`src/rtl/pool_collector.sv`:
```
// pool_collector: buffers one frame of pooled samples, then streams it out over a valid/ready handshake
module pool_collector #(
  parameter int FRAME_SIZE = 121,
  parameter int DATA_W = 23
) (
  input  logic                     clk,
  input  logic                     rst,
  input  logic                     valid_in,
  input  logic signed [DATA_W-1:0] data_in,
  output logic                     collector_ready,
  output logic                     out_valid,
  input  logic                     out_ready,
  output logic signed [DATA_W-1:0] out_data,
  output logic                     out_last,
  output logic                     frame_done,
  output logic                     overflow
);
  localparam int IW = $clog2(FRAME_SIZE + 1);
  localparam logic [IW-1:0] LAST = IW'(FRAME_SIZE - 1);
  typedef enum logic [1:0] {IDLE, FILL, DRAIN} state_t;
  state_t state;
  logic [IW-1:0] wr_idx, rd_idx;
  logic signed [DATA_W-1:0] mem [FRAME_SIZE];
  logic write, load, done;
  assign write = state == FILL && valid_in;
  assign done = state == DRAIN && out_valid && out_ready && out_last;
  assign load = state == DRAIN && (!out_valid || (out_ready && !out_last));
  always_ff @(posedge clk)
    if (write) mem[wr_idx] <= data_in;
  always_ff @(posedge clk) begin
    if (rst) begin
      state <= IDLE;
      wr_idx <= '0;
      rd_idx <= '0;
      collector_ready <= 1'b0;
      out_valid <= 1'b0;
      out_data <= '0;
      out_last <= 1'b0;
      frame_done <= 1'b0;
      overflow <= 1'b0;
    end else begin
      frame_done <= 1'b0;
      if (valid_in && state != FILL) overflow <= 1'b1;
      case (state)
        IDLE: begin
          state <= FILL;
          wr_idx <= '0;
          collector_ready <= 1'b1;
        end
        FILL: if (valid_in) begin
          wr_idx <= wr_idx + 1'b1;
          if (wr_idx == LAST) begin
            state <= DRAIN;
            rd_idx <= '0;
            collector_ready <= 1'b0;
          end
        end
        DRAIN: if (done) begin
          out_valid <= 1'b0;
          out_last <= 1'b0;
          frame_done <= 1'b1;
          state <= FILL;
          wr_idx <= '0;
          collector_ready <= 1'b1;
        end else if (load) begin
          out_data <= mem[rd_idx];
          out_last <= rd_idx == LAST;
          out_valid <= 1'b1;
          rd_idx <= rd_idx + 1'b1;
        end
        default: state <= IDLE;
      endcase
    end
  end
endmodule

```
`config.mk`:
```
export PLATFORM = ihp-sg13g2
export DESIGN_NAME = pool_collector
export DESIGN_NICKNAME = d
export VERILOG_FILES = /design/src/rtl/pool_collector.sv
export SDC_FILE = /design/constraint.sdc
export NUM_CORES = 2
export LEC_CHECK = 0
export BUFFER_PORTS_ARGS = -buffer_cell sg13g2_buf_2
export CAP_MARGIN = 40
export CORE_MARGIN = 25
export CORE_UTILIZATION = 65
export DETAILED_ROUTE_END_ITERATION = 6
export PLACE_DENSITY = 0.86
export SLEW_MARGIN = 40
export SYNTH_ARGS = -nofsm -noshare
export SYNTH_HDL_FRONTEND = slang
export SYNTH_SLANG_ARGS = --single-unit
```
`constraint.sdc`:
```
create_clock -name clk -period 4.6 [get_ports clk]
set_clock_uncertainty 0.2 [all_clocks]
set_input_delay 0.46 -clock clk [delete_from_list [all_inputs] [get_ports clk]]
set_output_delay 0.46 -clock clk [all_outputs]
set_load 0.02 [all_outputs]
```
==> impl_metrics.json <==
{
  "status": "finished with violations",
  "violations": "fanout limit",
  "maxCapViolCount": 0,
  "wl_per_cell_um": 45.03,
  "drive_gt1_share_pct": 5.653,
  "netlist_area_sq_mm": 0.2469,
  "num_io_pins": 55,
  "rsz0062_at_grt": "no",
  "die_w_um": 666.3,
  "vias_per_cell": 6.827,
  "hold_viol": 0,
  "insertion_delay_ns": 0.49,
  "start_kind": "register",
  "maxSlewHeadroom_pct": 59.02,
  "start_util_pct": 65.46,
  "worstPathArrival_ns": 3.69,
  "setup_tns_ns": 0,
  "timing.fmax_ghz": 0.2793,
  "reg2reg_from": "rd_idx[1]",
  "leakagePower_uw": 8.210,
  "antenna_found_initial": 8,
  "hold_path.class": "reg2reg",
  "finalNetCount": 12310,
  "synth.area.top_cells": "dfrbpq_1, mux2_1, mux4_1",
  "grt_max_degree": 17,
  "h-tree-depth": 6,
  "final_common_cell": "mux2_1",
  "critPathMaxFanout": 8,
  "yosys.area.top_type": "dfrbpq_1",
  "cp-startpoint": "rd_idx[1]",
  "vdd_ir_drop_max_mv": 7.287,
  "initialDrtViolationCount": 6680,
  "rr_worst_depth": 12,
  "groute.usage.overall_pct": 15.53,
  "end_kind": "register",
  "numCtsBuffers": 435,
  "wl_mm": 554.8,
  "fanout_violations": 3,
  "dpl.hpwl_mm": 416.7,
  "ctsResizeCount": 0,
  "dieHeight_um": 666.3,
  "taps": 0,
  "drv_slew": 0,
  "grt_pass1_vias": 86580,
  "worst_hold_slack_ns": 0.1135,
  "clock_sinks": 2827,
  "ys_ff_latch": 2827,
  "cp_slowest_stage_delay_ns": 0.50,
  "yosysSeqAreaShare_pct": 56.10,
  "power.density_mw_per_mm2": 202.3,
  "mostFrequentLayoutCells": "mux2_1, dfrbpq_1, tiehi",
  "synth_cells": 8741,
  "avgSynthCellArea_sq_um": 28.24,
  "regToRegEndpoint": "out_data[12]",
  "cp_cell_sequence": "buf_4 -> buf_1 -> buf_1 -> buf_1 -> buf_1 -> mux2_1 -> nor3_1 -> nor3_1 -> nor4_1 -> nor2_1 -> o21ai_1 -> nand3_1",
  "clockBufferDepth": 4,
  "worstSetupPathType": "reg2reg",
  "drc": 0,
  "io_buffer_count": 54,
  "gp_congestion": 0.5784,
  "setup_violations": 0,
  "finalCritPeriodShare_pct": 77.83,
  "vias": 84110,
  "coreArea_sq_mm": 0.3771,
  "regToRegSetupSlack_ns": 1.02,
  "cp_slowest_cell": "o21ai_1",
  "dr.pass1.iters": 5,
  "cp_common_cell": "buf_1",
  "cts_root_buf": "buf_16",
  "grt_pass1_wl_mm": 781.9,
  "fin_crit_ns": 3.580,
  "die_area_sq_mm": 0.4439,
  "core.rowCount": 162,
  "synth_top_area_share_pct": 56.10,
  "cp-endpoint": "out_data[12]",
  "cts_setup_buffers": 0,
  "drt.antenna.violating_nets": 0,
  "yosys.cell_types.count": 42,
  "cts.clk_slew.worst_paths_ns": 0.03,
  "worst_ep_required_time_ns": 4.71,
  "cts_tree": "built",
  "area_growth_pct": 13.70,
  "tightest_slew_ns": 1.027,
  "overflow": 0,
  "ys_warn_count": 1
}
repair_timing:
item,in CTS,in global routing
setup endpoints to repair,0,0
endpoints found under the hold margin,47,3
hold buffers,15,1
final cells by class:
class | count | area, sq um
sequential | 2827 | 138500
fill | 13310 | 96430
multi-input combinational | 4858 | 90440
clock buffer | 466 | 21140
tie | 2827 | 20520
timing repair buffer | 1319 | 9941
inverter | 16 | 117.9
antenna | 7 | 38.10
worst max-delay path, delay by kind of cell (launching register included):
family	cells	cell delay, ns
AND/OR/NAND/NOR	5	0.70
AO/OA/AOI/OAI	1	0.50
multiplexers	1	0.22
flip-flops	1	0.38
buffers and inverters	5	1.41
where the power goes:
group,switching [uW],internal [uW],total [uW]
sequential,44.4,33500,33500
clock,7540,14700,22300
combinational,810,199,1010
Yosys cell counts (all sizes together):
cell type / count
mux2: 2985
nor4: 30
nor3: 93
nor2b: 22
nand3b: 1
xnor2: 9
or3: 2
nand2b: 119
and2: 35
o21ai: 201
a21oi: 84
and4: 3
or2: 9
nor2: 224
inv: 16
mux4: 644
nand3: 46
a22oi: 66
tiehi: 1
nand2: 172
and3: 4
buf: 1039
a221oi: 69
xor2: 2
nand4: 21
dfrbpq: 2827
a21o: 13
or4: 4
layer usage:
metal	vias to the layer above	wire, um	GRT usage [%]
Metal5	-	4549	0.3176
Metal4	231	39790	1.856
Metal3	3553	236900	24.13
Metal2	41120	273500	37.13
Metal1	39200	-	-
through the flow:
step | power, uW | setup slack [ns] | util [%] | cell area [sq um] | instances
2_1_floorplan | 34340 | 2.929 | - | 267400 | 11570
3_3_place_gp | 34650 | 1.231 | 68.75 | 259300 | 11830
3_5_place_dp | 34680 | 1.170 | 68.75 | 259300 | 11830
4_1_cts | 56550 | 1.079 | 74.42 | 280600 | 12310
5_1_grt | 57580 | 0.9180 | 74.43 | 280700 | 12320
6_report | 56790 | 1.020 | 74.43 | 280700 | 12320
how the worst min path moves through the flow:
stage | end | cells after the start | startpoint | slack, ns
floorplan | mem[26][1] | 1 | mem[26][1] | 0.1
global placement | mem[11][20] | 1 | mem[11][20] | 0.11
detailed placement | mem[14][7] | 1 | mem[14][7] | 0.11
CTS | mem[52][14] | 2 | data_in[14] | 0.009
global route | mem[52][14] | 2 | data_in[14] | 0.001
finish | mem[9][13] | 1 | mem[9][13] | 0.11
sequential cells by signal, summed over array words and instances, names as in the netlist:
signal / cells
rd_idx: 7
wr_idx: 7
out_last: 1
out_valid: 1
mem: 2783
overflow: 1
state: 2
out_data: 23
collector_ready: 1
frame_done: 1
logic make-up (layout without fill, tap and decap cells):
kind of cell	after synthesis	in the layout	synth area share, %
other	1	2834	0.002940
XOR/XNOR	11	11	0.06468
flip-flops	2827	2827	56.10
AND/OR/NAND/NOR	785	785	2.878
multiplexers	3629	3629	31.88
AO/OA/AOI/OAI	433	433	1.814
buffers and inverters	1055	1801	7.262
Note: power is estimated with default switching activity, not from simulation.
